<file path="src/rtl/card_display_pkg.sv">
// Shared types and constants for the card draw and seven-segment display slice.
// Segment vectors are active low, bit order {g,f,e,d,c,b,a}.
package card_display_pkg;

    typedef logic [6:0] seg_t;

    typedef struct packed {
        logic [3:0] tens;
        logic [3:0] ones;
    } dec_digits_t;

    localparam int CARD_MAX_DEFAULT  = 13;
    localparam int COUNT_MAX_DEFAULT = 4;

    localparam seg_t SEG_0     = 7'b1000000;
    localparam seg_t SEG_1     = 7'b1111001;
    localparam seg_t SEG_2     = 7'b0100100;
    localparam seg_t SEG_3     = 7'b0110000;
    localparam seg_t SEG_4     = 7'b0011001;
    localparam seg_t SEG_5     = 7'b0010010;
    localparam seg_t SEG_6     = 7'b0000010;
    localparam seg_t SEG_7     = 7'b1111000;
    localparam seg_t SEG_8     = 7'b0000000;
    localparam seg_t SEG_9     = 7'b0010000;
    localparam seg_t SEG_A     = 7'b0001000;
    localparam seg_t SEG_B     = 7'b0000011;
    localparam seg_t SEG_C     = 7'b1000110;
    localparam seg_t SEG_D     = 7'b0100001;
    localparam seg_t SEG_E     = 7'b0000110;
    localparam seg_t SEG_F     = 7'b0001110;
    localparam seg_t SEG_BLANK = 7'b1111111;

endpackage

</file>
<file path="src/rtl/seg7_hex_decoder.sv">
// Hex nibble to active-low seven-segment pattern ({g,f,e,d,c,b,a}).
module seg7_hex_decoder
    import card_display_pkg::*;
(
    input  logic [3:0] value,
    output logic [6:0] seg
);

    always_comb begin
        seg = SEG_BLANK;
        case (value)
            4'h0: seg = SEG_0;
            4'h1: seg = SEG_1;
            4'h2: seg = SEG_2;
            4'h3: seg = SEG_3;
            4'h4: seg = SEG_4;
            4'h5: seg = SEG_5;
            4'h6: seg = SEG_6;
            4'h7: seg = SEG_7;
            4'h8: seg = SEG_8;
            4'h9: seg = SEG_9;
            4'hA: seg = SEG_A;
            4'hB: seg = SEG_B;
            4'hC: seg = SEG_C;
            4'hD: seg = SEG_D;
            4'hE: seg = SEG_E;
            4'hF: seg = SEG_F;
        endcase
    end

endmodule

</file>
<file path="src/rtl/card_draw_display.sv">
// Free-running card/count sources sampled by a draw press, plus HEX display formatting.
// Optional macro CARD_LEADING_BLANK_EN blanks tens digits for values below 10.
module card_draw_display
    import card_display_pkg::*;
#(
    parameter int CARD_MAX  = CARD_MAX_DEFAULT,
    parameter int COUNT_MAX = COUNT_MAX_DEFAULT
) (
    input  logic       clock,
    input  logic       reset,
    input  logic       draw,
    input  logic       mode,
    input  logic [5:0] score,
    input  logic [3:0] glyph,
    output logic [3:0] card,
    output logic [6:0] card_tens,
    output logic [6:0] card_ones,
    output logic [6:0] score_tens,
    output logic [6:0] score_ones,
    output logic [6:0] glyph_seg
);

    logic [3:0]  card_cnt;
    logic [3:0]  count_cnt;
    logic        draw_q;
    logic        draw_edge;
    dec_digits_t card_digits;
    dec_digits_t score_digits;
    logic [6:0]  card_tens_raw;
    logic [6:0]  score_tens_raw;

    // Repeated subtraction keeps the 0..63 split small and fully combinational.
    function automatic dec_digits_t split_decimal(input logic [5:0] value);
        dec_digits_t digits;
        logic [5:0]  rest;
        rest        = value;
        digits.tens = 4'd0;
        for (int i = 0; i < 6; i++) begin
            if (rest >= 6'd10) begin
                rest        = rest - 6'd10;
                digits.tens = digits.tens + 4'd1;
            end
        end
        digits.ones = 4'(rest);
        return digits;
    endfunction

    always_ff @(posedge clock) begin
        if (reset) begin
            card_cnt  <= 4'd1;
            count_cnt <= 4'd1;
        end else begin
            card_cnt  <= (card_cnt == 4'(CARD_MAX)) ? 4'd1 : card_cnt + 4'd1;
            count_cnt <= (count_cnt == 4'(COUNT_MAX)) ? 4'd1 : count_cnt + 4'd1;
        end
    end

    assign draw_edge = draw & ~draw_q;

    // Reset clears draw_q, so a key still held through reset fires once afterwards.
    always_ff @(posedge clock) begin
        if (reset) begin
            draw_q <= 1'b0;
            card   <= 4'd0;
        end else begin
            draw_q <= draw;
            if (draw_edge) begin
                card <= mode ? count_cnt : card_cnt;
            end
        end
    end

    assign card_digits  = split_decimal({2'b00, card});
    assign score_digits = split_decimal(score);

    seg7_hex_decoder u_card_tens  (.value(card_digits.tens),  .seg(card_tens_raw));
    seg7_hex_decoder u_card_ones  (.value(card_digits.ones),  .seg(card_ones));
    seg7_hex_decoder u_score_tens (.value(score_digits.tens), .seg(score_tens_raw));
    seg7_hex_decoder u_score_ones (.value(score_digits.ones), .seg(score_ones));
    seg7_hex_decoder u_glyph      (.value(glyph),             .seg(glyph_seg));

`ifdef CARD_LEADING_BLANK_EN
    assign card_tens  = (card_digits.tens == 4'd0)  ? SEG_BLANK : card_tens_raw;
    assign score_tens = (score_digits.tens == 4'd0) ? SEG_BLANK : score_tens_raw;
`else
    assign card_tens  = card_tens_raw;
    assign score_tens = score_tens_raw;
`endif

endmodule

</file>
<file path="config.mk">
export PLATFORM = asap7
export DESIGN_NAME = card_draw_display
export DESIGN_NICKNAME = d
export VERILOG_FILES = /design/src/rtl/card_display_pkg.sv /design/src/rtl/seg7_hex_decoder.sv /design/src/rtl/card_draw_display.sv
export SDC_FILE = /design/constraint.sdc
export NUM_CORES = 1
export LEC_CHECK = 0
export BUFFER_PORTS_ARGS = -buffer_cell BUFx2_ASAP7_75t_R
export CAP_MARGIN = 20
export CORE_MARGIN = 1
export CORE_UTILIZATION = 54
export CORNER = TC
export CTS_CLUSTER_DIAMETER = 8
export CTS_CLUSTER_SIZE = 12
export DETAILED_ROUTE_END_ITERATION = 8
export PLACE_DENSITY_LB_ADDON = 0.3
export REMOVE_ABC_BUFFERS = 1
export SLEW_MARGIN = 15
export SYNTH_ARGS = -nofsm -noshare
export SYNTH_HDL_FRONTEND = slang
export SYNTH_SLANG_ARGS = --single-unit
</file>
<file path="constraint.sdc">
# times in ps, capacitances in fF
create_clock -name clock -period 307 [get_ports clock]
set_input_delay 30.7 -clock clock [delete_from_list [all_inputs] [get_ports clock]]
set_output_delay 30.7 -clock clock [all_outputs]
set_load 1 [all_outputs]
</file>
Yosys cells after proc, flatten, opt, wreduce, memory -nomap -nowiden
Memory sizes are Yosys's and may differ from the RTL's.
Index checks and enable logic that the tools add are counted.

operators by class
  bitwise gates (word level) = 2
  reductions and logical operators = 2
  muxes and demuxes = 25
  add/subtract/negate cells = 24
  order comparisons = 12
  equality and inequality tests = 2

operators by type and width
  kind                                                 number
  >= comparator 6 x 4 -> 1 bit, second input constant  11
  2-to-1 mux 6 bit                                     10
  subtractor 6 x 4 -> 6 bit, second input constant     9
  2-to-1 mux 4 bit                                     13
  adder 4 x 1 -> 4 bit, second input constant          12
  subtractor 4 bit, second input constant              2
  subtractor 4 x 4 -> 5 bit, second input constant     1
  equality test 4 x 3 -> 1 bit, second input constant  1
  equality test 4 bit, second input constant           1
  >= comparator 4 bit, second input constant           1
  OR reduction 2 bit                                   2
  2-to-1 mux 1 bit                                     2
  bitwise AND 1 bit                                    1
  inverter 1 bit                                       1

word-level totals
  register bits = 13
  logic and storage cells = 76
  memory bits (read-only) = 560
  memories = 5
  output and inout bits = 39

memory list
  name              words  width  read ports  clocked after Yosys merged registers in  wr ports  line                    source
  (name not given)  16     7      1           0                                        0         seg7_hex_decoder.sv:11  case (value)
  (name not given)  16     7      1           0                                        0         seg7_hex_decoder.sv:11
  (name not given)  16     7      1           0                                        0         seg7_hex_decoder.sv:11
  (name not given)  16     7      1           0                                        0         seg7_hex_decoder.sv:11
  (name not given)  16     7      1           0                                        0         seg7_hex_decoder.sv:11

Depth between registers and ports, before layout
Gate-level depths: netlist of run 1.
An unclocked memory read counts as a cell.

  word-level depth = 13
  mapped depth = 7
  gate-level depth less buffers = 5

Hierarchy
Synthesis of run 1 repeated with hierarchy kept, for this count alone.

second synthesis, totals
  cells, all modules = 284
  area, all modules = 30.341 um2

by module, submodules not included
  module                              sequential area each (um2)  cells an instance  area each (um2)  times used
  seg7_hex_decoder (u_card_ones ...)  0.000                       36                 3.470            4
  card_draw_display                   3.791                       108                13.312           1
  seg7_hex_decoder (u_card_tens)      0.000                       32                 3.149            1

Worst setup path after synthesis of run 1
Ideal clock, no wire load.

  path type = in2out
  start point = in score[0]
  end point = out score_ones[3]
  data required time = 276.3 ps
  stages = 6
  arrival time = 176.9 ps
  path buffers = 1
  setup slack = 99.4 ps
  cell sequence = BUFx6f -> XNOR2x1 -> AND3x1 -> OR3x1 -> AO221x1 -> AO22x2

between the ends
  longest elaborated chain between the ends = 13
  elaborated cells on any way between the ends = 19
  those cells by class = 6 x add/sub; 6 x order compare; 6 x mux; 1 x memory

ends and longest elaborated chain
  item                                                                       line                                              source
  start, declared                                                            card_draw_display.sv:13                           input logic [5:0] score,
  subtractor 6 x 4 -> 6 bit or >= comparator 6 x 4 -> 1 bit (tied branches)  card_draw_display.sv:40, card_draw_display.sv:39
  2-to-1 mux 6 bit *                                                         card_draw_display.sv:39                           if (rest >= 6'd10) begin
  subtractor 6 x 4 -> 6 bit or >= comparator 6 x 4 -> 1 bit (tied branches)  card_draw_display.sv:40, card_draw_display.sv:39
  2-to-1 mux 6 bit *                                                         card_draw_display.sv:39
  subtractor 6 x 4 -> 6 bit or >= comparator 6 x 4 -> 1 bit (tied branches)  card_draw_display.sv:40, card_draw_display.sv:39
  2-to-1 mux 6 bit *                                                         card_draw_display.sv:39
  subtractor 6 x 4 -> 6 bit or >= comparator 6 x 4 -> 1 bit (tied branches)  card_draw_display.sv:40, card_draw_display.sv:39
  2-to-1 mux 6 bit *                                                         card_draw_display.sv:39
  subtractor 6 x 4 -> 6 bit or >= comparator 6 x 4 -> 1 bit (tied branches)  card_draw_display.sv:40, card_draw_display.sv:39
  2-to-1 mux 6 bit *                                                         card_draw_display.sv:39
  >= comparator 6 x 4 -> 1 bit or subtractor 4 bit (tied branches)           card_draw_display.sv:39, card_draw_display.sv:40
  2-to-1 mux 4 bit *                                                         card_draw_display.sv:39
  memory (16 x 7 bit) *                                                      n/a
  end, declared                                                              card_draw_display.sv:19                           output logic [6:0] score_ones,

Mark *: on every way between the ends. The rest lies on a longest branch, timed or not.

Worst setup path in the final report of run 1
  start point = in score[2]
  end point = out score_ones[5]

Same word-level chain as after synthesis.

==> results of run 1 <==
## worst min path at each step
stage          slack (ps)  depth (start not counted)                     end
2_1_floorplan          25                          1  card_cnt[1]$_SDFF_PP0_
5_1_grt                 8                          2       draw_q$_SDFF_PP0_
3_3_place_gp           47                          2  card_cnt[1]$_SDFF_PP0_
6_report                9                          2       draw_q$_SDFF_PP0_
4_1_cts                 9                          2       draw_q$_SDFF_PP0_
3_5_place_dp           47                          2  card_cnt[1]$_SDFF_PP0_
## layout by cell type, fill, tap and decap left out, types with 3 or more instances in the layout
cell,count
NOR2x1_ASAP7_75t_R,5
OA21x2_ASAP7_75t_R,15
AO21x1_ASAP7_75t_R,35
AND3x1_ASAP7_75t_R,18
XOR2x2_ASAP7_75t_R,4
AND2x2_ASAP7_75t_R,19
INVx1_ASAP7_75t_R,19
NAND2x1_ASAP7_75t_R,21
OA211x2_ASAP7_75t_R,9
AO32x1_ASAP7_75t_R,6
AOI21x1_ASAP7_75t_R,3
OR3x1_ASAP7_75t_R,10
OR2x2_ASAP7_75t_R,7
XNOR2x2_ASAP7_75t_R,3
DFFHQNx1_ASAP7_75t_R,13
AO22x1_ASAP7_75t_R,3
BUFx2_ASAP7_75t_R,54
AND4x1_ASAP7_75t_R,4
AO221x1_ASAP7_75t_R,8
## cell families after synthesis
group / synth area share
fa+ha+maj: 0.00953
simple gates: 0.311
xor+xnor: 0.0471
flops: 0.138
compound gates: 0.338
buf+inv: 0.154
other cells: 0.00318
## timing repair
action | CTS | global route
endpoints found under the hold margin | 1 | 0
endpoints found under the setup margin | 0 | 0
hold buffers | 1 | 0
## worst reg2reg max path: cells and delay by family (launching register included)
| family | cells | stage delay (ps) |
|---|---|---|
| xor gates and xnor gates | 1 | 35 |
| and+or+nand+nor | 2 | 60 |
| DFF | 1 | 72 |
## cell type report
cell class / count / area (sq um) / share of cell area
clock buffer: 4 / 0.292 / 0.00969
inverter: 23 / 1.12 / 0.0373
multi-input combinational: 188 / 19.4 / 0.645
sequential: 13 / 3.79 / 0.126
tap: 52 / 1.52 / 0.0504
tie: 3 / 0.131 / 0.00436
timing repair buffer: 52 / 3.82 / 0.127
## metal layers
layer	up-vias	wire length [um]	GRT usage	part of all wire
M1	939	-	-	-
M2	1245	205	0.182	0.38
M3	193	263	0.151	0.48
M4	39	53	0.00862	0.097
M5	0	22	0.0240	0.040
M6	0	0	0	0
M7	-	0	0	0
## power by group through the flow
stage               clock network [mW]  logic, mW  registers (mW)
global route                    0.0306      0.100          0.0610
detailed placement                   0     0.0955          0.0626
global placement                     0     0.0951          0.0626
CTS                             0.0293     0.0959          0.0606
finish                          0.0294     0.0959          0.0606
floorplan                            0     0.0641          0.0619
## per-stage QoR
step	worst slack (ps)	hold WS [ps]	std cells	cell area, sq um
2_1_floorplan	106	25.4	227	24.5
3_5_place_dp	26.3	47.2	330	29.7
6_report	21.4	8.57	335	30.1
4_1_cts	26.2	8.83	335	30.1
5_1_grt	17.3	7.89	335	30.1
3_3_place_gp	26.9	46.8	330	29.7
## state kept, by name, summed over array words and instances, names as in the netlist
name       flops
card_cnt       4
card           4
count_cnt      4
draw_q         1
==> summary.txt, run 1 <==
Run status
  – Status: completed

Synthesis
  – Post-synthesis instance area: 27.5 sq um
  – Synthesis Warnings: 1
  – Async set or reset register ratio after synthesis: 0
  – Cell accounting for the most synthesized area: DFFHQNx1_ASAP7_75t_R
  – Fraction of the yosys area taken by sequential cells: 0.138
  – Gate count of the mapped netlist: 257
  – Mean instance size in the synthesized netlist: 0.107 sq um
  – Library cell with the highest instance count after synthesis: AO21x1_ASAP7_75t_R
  – Count of different cell masters after synthesis: 41
  – Most instantiated flip-flop cell in the synthesis netlist: DFFHQNx1_ASAP7_75t_R
  – Area share of the leading cell type in the synthesized netlist: 0.138
  – Top cell types by occurrence after synthesis: AO21x1_ASAP7_75t_R, NAND2x1_ASAP7_75t_R, BUFx2_ASAP7_75t_R
  – Top cells by area, synth: DFFHQNx1_ASAP7_75t_R, AO21x1_ASAP7_75t_R, NAND2x1_ASAP7_75t_R
  – Count of state elements after synthesis: 13

Setup path
  – Data arrival time of the critical path: 255 ps
  – Launch point of the worst reg-to-reg path: count_cnt[0]$_SDFF_PP1_
  – CP Launch Type: primary input
  – Critical Path, Cell by Cell: BUFx2 -> INVx1 -> AND3x1 -> AO21x1 -> NAND3x1 -> AND5x2 -> BUFx2
  – Kind of cell adding the most delay to the critical path: buffers and inverters
  – Slowest cell on the critical path: INVx1_ASAP7_75t_R
  – Destination of the worst register-to-register timing path: count_cnt[3]$_SDFF_PP0_
  – Buffers & Inverters on Critical Path: 3
  – Crit Path Category: in -> out
  – Worst-case reg-to-reg path depth: 3
  – Worst Setup End Kind: output port
  – Worst path max stage delay: 53 ps
  – Largest fanout on the critical path: 18
  – Cell count along the critical path: 7
  – Reg2Reg Setup Slack: 129 ps
  – CP startpoint: score[2]
  – Worst path most repeated cell: BUFx2_ASAP7_75t_R
  – CP required: 276 ps
  – Critical path endpoint: score_ones[5]

Pwr
  – Part of the total power dissipated in the clock network: 0.158
  – Fraction of power consumed by combinational cells: 0.516
  – Internal power consumption: 0.119 mW
  – Power spent charging and discharging nets: 0.0672 mW
  – Fraction of power consumed by sequential logic: 0.326
  – Static leakage: 24.7 nW
  – Total Power: 0.186 mW
  – Total power per unit cell area: 6180 nW/um^2
  – VDD IR max: 1.50 mV
  – Fraction of power spent switching nets: 0.361

CTS
  – Clock tree from TritonCTS: done
  – Clk sink count: 13
  – Buffer cell driving the clock tree root: BUFx2_ASAP7_75t_R
  – Reg clk slew, reported paths: 24 ps
  – Worst skew pair latency: 41 ps
  – Buffers inserted during post-CTS setup optimization: 0
  – Max Root-Sink Buffers: 2
  – Deepest level of the CTS H-tree: 1
  – PostCTS Resize Cnt: 0
  – CTS buffer count: 3

Worst hold path
  – Class of the tightest hold or removal check: in -> reg
  – HP Start: draw

Global route
  – Wire length of the first global-routing pass: 882 um
  – GRT Resource Usage Total: 0.0761
  – Number of global-route vias before repair: 2058
  – Overflow left after global routing: 0
  – Maximum number of pins on one net before global-route repair: 20

Floorplanning
  – Die Wd: 9.14 um
  – Initial cell density of the core: 0.555
  – Die height: 9.14 um
  – Die area: 83.6 sq um
  – # rows: 26
  – Area of the core region: 49.7 sq um
  – Count of boundary I/O pins: 53

Routing
  – DRT Pass-1 Iters: 4
  – Wire length reported by the detailed router: 545 um
  – Number of DRC violations after detailed-routing iteration 0: 104
  – Vias per Instance: 7.21
  – Vias after detailed routing: 2416
  – Average wire length per cell after detail routing: 1.63 um
  – Number of DRC violations after detailed routing: 0
  – Final antenna-violating net count: 0

Timing
  – Worst-case clock skew: 2.37 ps
  – Number of pins with negative max-slew slack in the final report: 0
  – Final hold viol count: 0
  – Final worst-path cycle share: 0.930
  – Final min period: 286 ps
  – Achievable frequency: 3.50 GHz
  – RSZ-0062 raised after global routing: false
  – Worst slew margin relative to its limit: 0.707
  – Setup TNS: 0 ps
  – Least-Margin Pin Slew: 93.6 ps
  – Number of endpoints failing setup at the final stage: 0

Final layout
  – Area overhead of the layout relative to synthesis: 9.26%
  – Fraction of layout cells with a size suffix above 1: 0.456
  – Diode insertion count for antenna repair: 0
  – Number of filler cells placed in the layout: 323
  – Layout Nets: 298
  – Core utilization of the finished layout: 0.606

Placed design
  – Half-perimeter wire length after detailed placement: 404 um
  – IO Port Bufs: 49
  – RD Place Congestion: 0.560

Run
  – Max capacitance violation total: 0
(Power assumes the default switching activity.)
==> run 2, diff against run 1 <==
--- a/config.mk
+++ b/config.mk
@@ -5,6 +5,7 @@
 export SDC_FILE = /design/constraint.sdc
 export NUM_CORES = 1
 export LEC_CHECK = 0
+export ABC_AREA = 1
 export BUFFER_PORTS_ARGS = -buffer_cell BUFx2_ASAP7_75t_R
 export CAP_MARGIN = 20
 export CORE_MARGIN = 1
@@ -15,7 +16,7 @@
 export DETAILED_ROUTE_END_ITERATION = 8
 export PLACE_DENSITY_LB_ADDON = 0.3
 export REMOVE_ABC_BUFFERS = 1
-export SLEW_MARGIN = 15
+export SLEW_MARGIN = 20
 export SYNTH_ARGS = -nofsm -noshare
 export SYNTH_HDL_FRONTEND = slang
 export SYNTH_SLANG_ARGS = --single-unit
==> run 2 against run 1 <==
The run now ends with setup timing unresolved. Core utilization is 16 points higher. Clock skew rose by 0.064 ps. Die area shrank 5.8%. Critical path depth grew 13. Synthesized area fell by 7.4%. Fmax decreased by 39%. Clock power about the same. Non-clock buffer count is 40 higher. Final cell count is 14% higher. Count of clock-buffer cells in the layout is the same. Critical path type unchanged. Highest routed layer unchanged.
==> summary.txt, run 2 <==
Run status
  – Status: complete, but fails checks
  – Failing checks: setup timing

Setup path
  – Data arrival time of the critical path: 441 ps (+186 ps)
  – CP Launch Type: primary input
  – CP required: 276 ps (about the same)
  – Worst path most repeated cell: NAND2x1_ASAP7_75t_R
  – Largest fanout on the critical path: 4 (-14)
  – Buffers & Inverters on Critical Path: 3 (unchanged)
  – CP startpoint: score[1]
  – Slowest cell on the critical path: XNOR2x2_ASAP7_75t_R
  – Worst Setup End Kind: output port
  – Critical Path, Cell by Cell: BUFx12f -> OAI21x1 -> AND2x4 -> NAND2x2 -> NAND2x2 -> AOI21x1 -> NAND2x2 -> NAND2x1 -> OAI21x1 -> BUFx3 -> XNOR2x2 -> NAND2x1 -> AOI21x1 -> NOR2x1 -> OAI21x1 -> AOI21x1 -> NAND2x1 -> NAND2x1 -> AND3x2 -> BUFx3
  – Worst path max stage delay: 37 ps (-16 ps)
  – Launch point of the worst reg-to-reg path: card_cnt[1]$_SDFF_PP0_
  – Kind of cell adding the most delay to the critical path: simple AND/OR/NAND/NOR gates
  – Crit Path Category: in -> out

Synthesis
  – Async set or reset register ratio after synthesis: 0 (unchanged)
  – Most instantiated flip-flop cell in the synthesis netlist: DFFHQNx1_ASAP7_75t_R
  – Area share of the leading cell type in the synthesized netlist: 0.149 (+0.0110)
  – Count of different cell masters after synthesis: 34 (-17%)
  – Mean instance size in the synthesized netlist: 0.103 sq um (-3.7%)
  – Gate count of the mapped netlist: 247 (-3.9%)
  – Library cell with the highest instance count after synthesis: INVx1_ASAP7_75t_R
  – Count of state elements after synthesis: 13 (unchanged)
  – Synthesis Warnings: 1 (unchanged)
  – Cell accounting for the most synthesized area: DFFHQNx1_ASAP7_75t_R
  – Top cells by area, synth: DFFHQNx1_ASAP7_75t_R, NOR2x1_ASAP7_75t_R, INVx1_ASAP7_75t_R
  – Top cell types by occurrence after synthesis: INVx1_ASAP7_75t_R, NOR2x1_ASAP7_75t_R, NAND2x1_ASAP7_75t_R
  – Fraction of the yosys area taken by sequential cells: 0.149 (+0.0110)
  – Post-synthesis instance area: 25.5 sq um (-7.4%)

Floorplanning
  – # rows: 25 (-3.8%)
  – Die area: 78.7 sq um (-5.8%)
  – Count of boundary I/O pins: 53 (unchanged)
  – Initial cell density of the core: 0.555 (+0.000606)
  – Die Wd: 8.87 um (-3.0%)
  – Die height: 8.87 um (-3.0%)
  – Area of the core region: 45.9 sq um (-7.5%)

Routing
  – DRT Pass-1 Iters: 4 (unchanged)
  – Wire length on M3: 267 um (+1.5%)
  – Number of DRC violations after detailed routing: 0 (unchanged)
  – Average wire length per cell after detail routing: 1.27 um (-22%)
  – Number of DRC violations after detailed-routing iteration 0: 19 (-82%)
  – Vias per Instance: 5.70 (-21%)
  – Final antenna-violating net count: 0 (unchanged)
  – Wire length reported by the detailed router: 483 um (-11%)
  – Wire length on M2: 160 um (-22%)
  – M4 routed WL: 36 um (-32%)
  – Vias after detailed routing: 2171 (-10%)

CTS
  – Buffer cell driving the clock tree root: BUFx2_ASAP7_75t_R
  – Max Root-Sink Buffers: 2 (unchanged)
  – Clock tree from TritonCTS: done
  – Number of buffers inserted by hold repair at cts: 0 (-1)
  – Clk sink count: 13 (unchanged)
  – CTS buffer count: 3 (unchanged)
  – Reg clk slew, reported paths: 24 ps (about the same)
  – Deepest level of the CTS H-tree: 1 (unchanged)
  – Worst skew pair latency: 41 ps (about the same)

Final layout
  – Fraction of layout cells with a size suffix above 1: 0.474 (+0.0185)
  – Number of filler cells placed in the layout: 238 (-26%)
  – Registers with the highest flip-flop counts: card (4), card_cnt (4), count_cnt (4)
  – Commonest cells after routing, fill and taps aside: BUFx3_ASAP7_75t_R, INVx1_ASAP7_75t_R, BUFx2_ASAP7_75t_R
  – Area overhead of the layout relative to synthesis: 37.9%
  – Final std cells w/o fill: 381 (+14%)
  – Core utilization of the finished layout: 0.765 (+0.159)
  – Finished layout cell area: 35.2 sq um (+17%)
  – Area of the multi-input gates: 18.7 sq um (-3.8%)
  – Diode insertion count for antenna repair: 0 (unchanged)
  – Layout Nets: 346 (+16%)
  – Most frequent standard cell in the layout excluding fill and tap cells: BUFx3_ASAP7_75t_R
  – Combined flip-flop and latch cell area: 3.79 sq um (unchanged)

Timing
  – Final worst-path cycle share: 1.54 (+0.605)
  – Worst slew margin relative to its limit: 0.815 (+0.107)
  – Least-Margin Pin Slew: 59.2 ps (-34.4 ps)
  – Hold_ws: 4.80 ps (-3.77 ps)
  – Final hold viol count: 0 (unchanged)
  – Setup WS post-layout: -164 ps (-186 ps)
  – RSZ-0062 raised after global routing: true
  – Number of endpoints failing setup at the final stage: 9 (+9)
  – Number of pins with negative max-slew slack in the final report: 0 (unchanged)
  – Final min period: 471 ps (+186 ps)
  – Achievable frequency: 2.12 GHz (-39%)
  – Worst-case clock skew: 2.43 ps (+0.0645 ps)

Worst hold path
  – HP Start: draw
  – Class of the tightest hold or removal check: in -> reg

Pwr
  – Fraction of power consumed by combinational cells: 0.688 (+0.172)
  – Part of the total power dissipated in the clock network: 0.103 (-0.055)
  – Internal power consumption: 0.166 mW (+40%)
  – Fraction of power consumed by sequential logic: 0.209 (-0.117)
  – Power spent charging and discharging nets: 0.117 mW (+74%)
  – Static leakage: 30.1 nW (+22%)
  – VDD IR max: 1.95 mV (+30%)
  – Fraction of power spent switching nets: 0.413 (+0.0514)
  – Total power per unit cell area: 8040 nW/um^2 (+30%)

Placed design
  – RD Place Congestion: 0.555 (-0.95%)
  – IO Port Bufs: 49 (unchanged)
  – Placement-stage cell area: 32.3 sq um (+8.7%)
  – Placed Cells: 365 (+11%)
  – Half-perimeter wire length after detailed placement: 405 um (about the same)

Global route
  – GRT Resource Usage Total: 0.0750 (-0.00113)
  – Number of global-route vias before repair: 2081 (+1.1%)
  – Maximum number of pins on one net before global-route repair: 9 (-55%)
  – Wire length of the first global-routing pass: 799 um (-9.4%)
  – Overflow left after global routing: 0 (unchanged)

Run
  – Max capacitance violation total: 0 (unchanged)
## run 2: logic make-up after synthesis
family	count (synthesis)	synth area share
compound gates	62	0.279
xor+xnor	5	0.0314
other cells	2	0.00343
flops	13	0.149
buf+inv	63	0.132
simple gates	102	0.406
## run 2: area by class of cell
class                   count  area share
inverters                  50      0.0659
multi-input cells         169       0.532
repair buffers             92       0.241
tie cells                   3     0.00373
clock buffers               4     0.00830
well taps                  50      0.0415
flip-flops and latches     13       0.108
## run 2: per-layer routing
layer  part of all wire  GRT usage  vias to the layer above
M6                    0          0                        0
M7                    0          0                        -
M3                 0.55      0.175                      100
M2                 0.33      0.144                     1090
M1                    -          -                      950
M5                0.037     0.0216                        0
M4                0.075     0.0169                       31
## run 2: worst register-to-register path, stage by stage (launching register included)
cell	delay, ps
DFFHQNx1_ASAP7_75t_R	70
INVx1_ASAP7_75t_R	19
NOR2x1_ASAP7_75t_R	14
AO21x1_ASAP7_75t_R	25
INVx1_ASAP7_75t_R	18
AND3x1_ASAP7_75t_R	29
## run 2: repair_timing
action | in CTS | in global routing
pin swaps | 36 | 23
endpoints found under the setup margin | 11 | 14
resized for setup | 33 | 4
setup buffers | 7 | 8
cloned | 0 | 0
## run 2: path summary, 6_finish.rpt
kind / endpoint / slack, ps / cells after the start
setup / recovery: score_ones[5] / -164 / 20
hold / removal: draw_q$_SDFF_PP0_ / 5 / 3
setup reg to reg: card_cnt[2]$_SDFF_PP0_ / 122 / 5
hold reg to reg: card[2]$_SDFFE_PP0P_ / 68 / 1
## run 2: per-stage QoR
step           setup slack [ps]  power [mW]  TNS (ps)
2_1_floorplan              -130       0.179      -926
3_3_place_gp               -172       0.233     -1295
3_5_place_dp               -183       0.236     -1383
4_1_cts                    -164       0.280     -1233
5_1_grt                    -184       0.293     -1414
6_report                   -164       0.283     -1255
## run 2: power by group through the flow
stage          Clock (mW)  Combinational, mW  Sequential [mW]
4_1_cts            0.0291              0.192           0.0591
2_1_floorplan           0              0.118           0.0604
5_1_grt            0.0304              0.204           0.0593
3_5_place_dp            0              0.175           0.0610
6_report           0.0291              0.194           0.0589
3_3_place_gp            0              0.173           0.0609
==> run 3, diff against run 2 <==
--- a/config.mk
+++ b/config.mk
@@ -9,7 +9,7 @@
 export BUFFER_PORTS_ARGS = -buffer_cell BUFx2_ASAP7_75t_R
 export CAP_MARGIN = 20
 export CORE_MARGIN = 1
-export CORE_UTILIZATION = 54
+export CORE_UTILIZATION = 30
 export CORNER = TC
 export CTS_CLUSTER_DIAMETER = 8
 export CTS_CLUSTER_SIZE = 12
==> run 3 against run 2 <==
The flow still finishes with violations (setup timing). Sequential power is essentially flat. Fmax grew 2.3%. Worst setup slack gained 11 ps. First-iteration DRC count grew 26%. Critical endpoint is now score_ones[6]. Largest power group unchanged.
==> summary.txt, run 3 (synthesis gave the netlist of run 2 again) <==
Run status
  – Status: complete, but fails checks
  – Failing checks: setup timing

Pwr
  – Power spent charging and discharging nets: 0.114 mW (-2.4%)
  – Internal power consumption: 0.164 mW (-1.2%)
  – Fraction of power spent switching nets: 0.410 (-0.00296)
  – Total power per unit cell area: 7940 nW/um^2 (-1.2%)
  – VDD IR max: 1.96 mV (+0.67%)
  – Fraction of power consumed by combinational cells: 0.684 (-0.004)
  – Fraction of power consumed by sequential logic: 0.212 (+0.003)
  – Part of the total power dissipated in the clock network: 0.104 (about the same)
  – Static leakage: 29.1 nW (-3.2%)

CTS
  – Max Root-Sink Buffers: 2 (unchanged)
  – Number of buffers inserted by hold repair at cts: 0 (unchanged)
  – Clk sink count: 13 (unchanged)
  – Clock tree from TritonCTS: done
  – Reg clk slew, reported paths: 24 ps (about the same)
  – CTS buffer count: 3 (unchanged)
  – Buffer cell driving the clock tree root: BUFx2_ASAP7_75t_R
  – Worst skew pair latency: 41 ps (about the same)
  – Deepest level of the CTS H-tree: 1 (unchanged)

Global route
  – Wire length of the first global-routing pass: 811 um (+1.5%)
  – GRT Resource Usage Total: 0.0469 (-0.0280)
  – Number of global-route vias before repair: 2030 (-2.5%)
  – Overflow left after global routing: 0 (unchanged)
  – Maximum number of pins on one net before global-route repair: 9 (unchanged)

Floorplanning
  – Die area: 126 sq um (+60%)
  – # rows: 33 (+32%)
  – Die Wd: 11.2 um (+26%)
  – Die height: 11.2 um (+26%)
  – Count of boundary I/O pins: 53 (unchanged)
  – Initial cell density of the core: 0.312 (-0.243)
  – Area of the core region: 81.8 sq um (+78%)

Setup path
  – CP Launch Type: primary input
  – Worst Setup End Kind: output port
  – Data arrival time of the critical path: 430 ps (-11 ps)
  – Crit Path Category: in -> out
  – Destination of the worst register-to-register timing path: card_cnt[2]$_SDFF_PP0_
  – Launch point of the worst reg-to-reg path: card_cnt[1]$_SDFF_PP0_
  – Worst-case reg-to-reg path depth: 5 (unchanged)
  – Largest fanout on the critical path: 4 (unchanged)
  – Reg2Reg Setup Slack: 124 ps (+2 ps)
  – CP startpoint: score[4]
  – CP required: 276 ps (about the same)

Routing
  – Vias per Instance: 5.44 (-4.6%)
  – Average wire length per cell after detail routing: 1.22 um (-4.0%)
  – Wire length reported by the detailed router: 477 um (-1.2%)
  – Final antenna-violating net count: 0 (unchanged)
  – Number of DRC violations after detailed-routing iteration 0: 24 (+5)
  – Vias after detailed routing: 2132 (-1.8%)
  – Number of DRC violations after detailed routing: 0 (unchanged)
  – DRT Pass-1 Iters: 2 (-2)

Timing
  – Setup TNS: -1167 ps (+88.3 ps)
  – Setup WS post-layout: -154 ps (+10.7 ps)
  – Number of endpoints failing setup at the final stage: 9 (unchanged)
  – Worst slew margin relative to its limit: 0.841 (+0.0256)
  – Final min period: 461 ps (-10.7 ps)
  – RSZ-0062 raised after global routing: true
  – Least-Margin Pin Slew: 51.0 ps (-8.21 ps)
  – Achievable frequency: 2.17 GHz (+2.3%)
  – Final worst-path cycle share: 1.50 (-0.0349)
  – Final hold viol count: 0 (unchanged)
  – Worst-case clock skew: 2.92 ps (+0.488 ps)
  – Number of pins with negative max-slew slack in the final report: 0 (unchanged)

Final layout
  – Layout Nets: 341 (-1.4%)
  – Registers with the highest flip-flop counts: card (4), card_cnt (4), count_cnt (4)
  – Finished layout cell area: 35.0 sq um (-0.54%)
  – Fraction of layout cells with a size suffix above 1: 0.457 (-0.0173)
  – Number of filler cells placed in the layout: 450 (+89%)
  – Commonest cells after routing, fill and taps aside: INVx1_ASAP7_75t_R, BUFx3_ASAP7_75t_R, BUFx2_ASAP7_75t_R
  – Area of the multi-input gates: 18.5 sq um (-0.94%)
  – Combined flip-flop and latch cell area: 3.79 sq um (unchanged)
  – Diode insertion count for antenna repair: 0 (unchanged)
  – Core utilization of the finished layout: 0.427 (-0.338)
  – Area overhead of the layout relative to synthesis: 37.1%

Placed design
  – IO Port Bufs: 49 (unchanged)
  – Placement-stage cell area: 32.5 sq um (+0.72%)
  – Worst slack at placement: -184 ps (-0.866 ps)
  – RD Place Congestion: 0.513 (-7.5%)
  – Half-perimeter wire length after detailed placement: 432 um (+6.8%)

Worst hold path
  – Endpoint, Worst Hold: draw_q$_SDFF_PP0_
  – Class of the tightest hold or removal check: in -> reg
  – Worst hold stages: 3 (unchanged)
  – HP Start: draw

Run
  – Max capacitance violation total: 0 (unchanged)
## run 3: cell types whose count changed in the layout (fill, tap and decap cells not counted), moves of 2 or more
cell                previous run  this run
BUFx3_ASAP7_75t_R             47        42
BUFx6f_ASAP7_75t_R             7         4
NOR2x1_ASAP7_75t_R            33        35
NOR2x2_ASAP7_75t_R             7         5
BUFx2_ASAP7_75t_R             39        41
## run 3: area by class of cell
type | count | share of cell area
inverters | 50 | 0.0659
flip-flops and latches | 13 | 0.108
clock buffers | 4 | 0.00834
repair buffers | 87 | 0.229
well taps | 66 | 0.0550
tie cells | 3 | 0.00375
multi-input cells | 169 | 0.530
## run 3: how the worst max path moves through the flow
stage                     to  slack [ps]  depth (start not counted)
2_1_floorplan  score_ones[5]        -130                         18
3_3_place_gp   score_ones[5]        -174                         20
3_5_place_dp   score_ones[5]        -184                         20
4_1_cts        score_ones[0]        -165                         21
5_1_grt        score_ones[6]        -177                         21
6_report       score_ones[6]        -154                         21
## run 3: repair_timing
action                                 CTS  global route
pin swaps                               31            11
setup buffers                            3             6
setup endpoints to repair               12            13
resized for setup                       32             0
endpoints found under the hold margin    0             0
## run 3: per-layer routing
layer / wire length (um) / GRT usage / up-vias / share of wire
M3: 237 / 0.0991 / 88 / 0.50
M4: 40 / 0.0158 / 28 / 0.084
M1: - / - / 940 / -
M6: 0 / 0 / 0 / 0
M7: 0 / 0 / - / 0
M2: 183 / 0.102 / 1076 / 0.38
M5: 15 / 0.00905 / 0 / 0.031
## run 3: power groups by stage
stage          registers [mW]  logic, mW  clock network [mW]
4_1_cts                0.0590      0.188              0.0297
5_1_grt                0.0591      0.200              0.0314
6_report               0.0588      0.190              0.0290
3_3_place_gp           0.0609      0.174                   0
2_1_floorplan          0.0604      0.118                   0
3_5_place_dp           0.0610      0.175                   0
## run 3: worst max-delay path: stages
cell	delay, ps
BUFx6f_ASAP7_75t_R	15
NOR2x2_ASAP7_75t_R	14
OAI21x1_ASAP7_75t_R	17
AOI21x1_ASAP7_75t_R	24
AOI21x1_ASAP7_75t_R	25
BUFx3_ASAP7_75t_R	25
NAND2x1_ASAP7_75t_R	11
AO21x1_ASAP7_75t_R	24
INVx2_ASAP7_75t_R	9
AOI21x1_ASAP7_75t_R	25
NAND3x1_ASAP7_75t_R	15
AOI21x1_ASAP7_75t_R	23
BUFx3_ASAP7_75t_R	24
NOR3x1_ASAP7_75t_R	12
OAI21x1_ASAP7_75t_R	20
AOI21x1_ASAP7_75t_R	21
NOR2x1_ASAP7_75t_R	30
INVx2_ASAP7_75t_R	14
OAI21x1_ASAP7_75t_R	19
NOR2x2_ASAP7_75t_R	11
BUFx3_ASAP7_75t_R	19
## run 3: stage by stage
stage | instances | power (mW) | hold slack (ps)
after floorplan | 235 | 0.179 | 26.4
after detailed placement | 379 | 0.236 | 53.5
after global placement | 379 | 0.235 | 53.0
final | 392 | 0.278 | 5.20
after CTS | 386 | 0.277 | 5.18
after global routing | 392 | 0.291 | 5.60
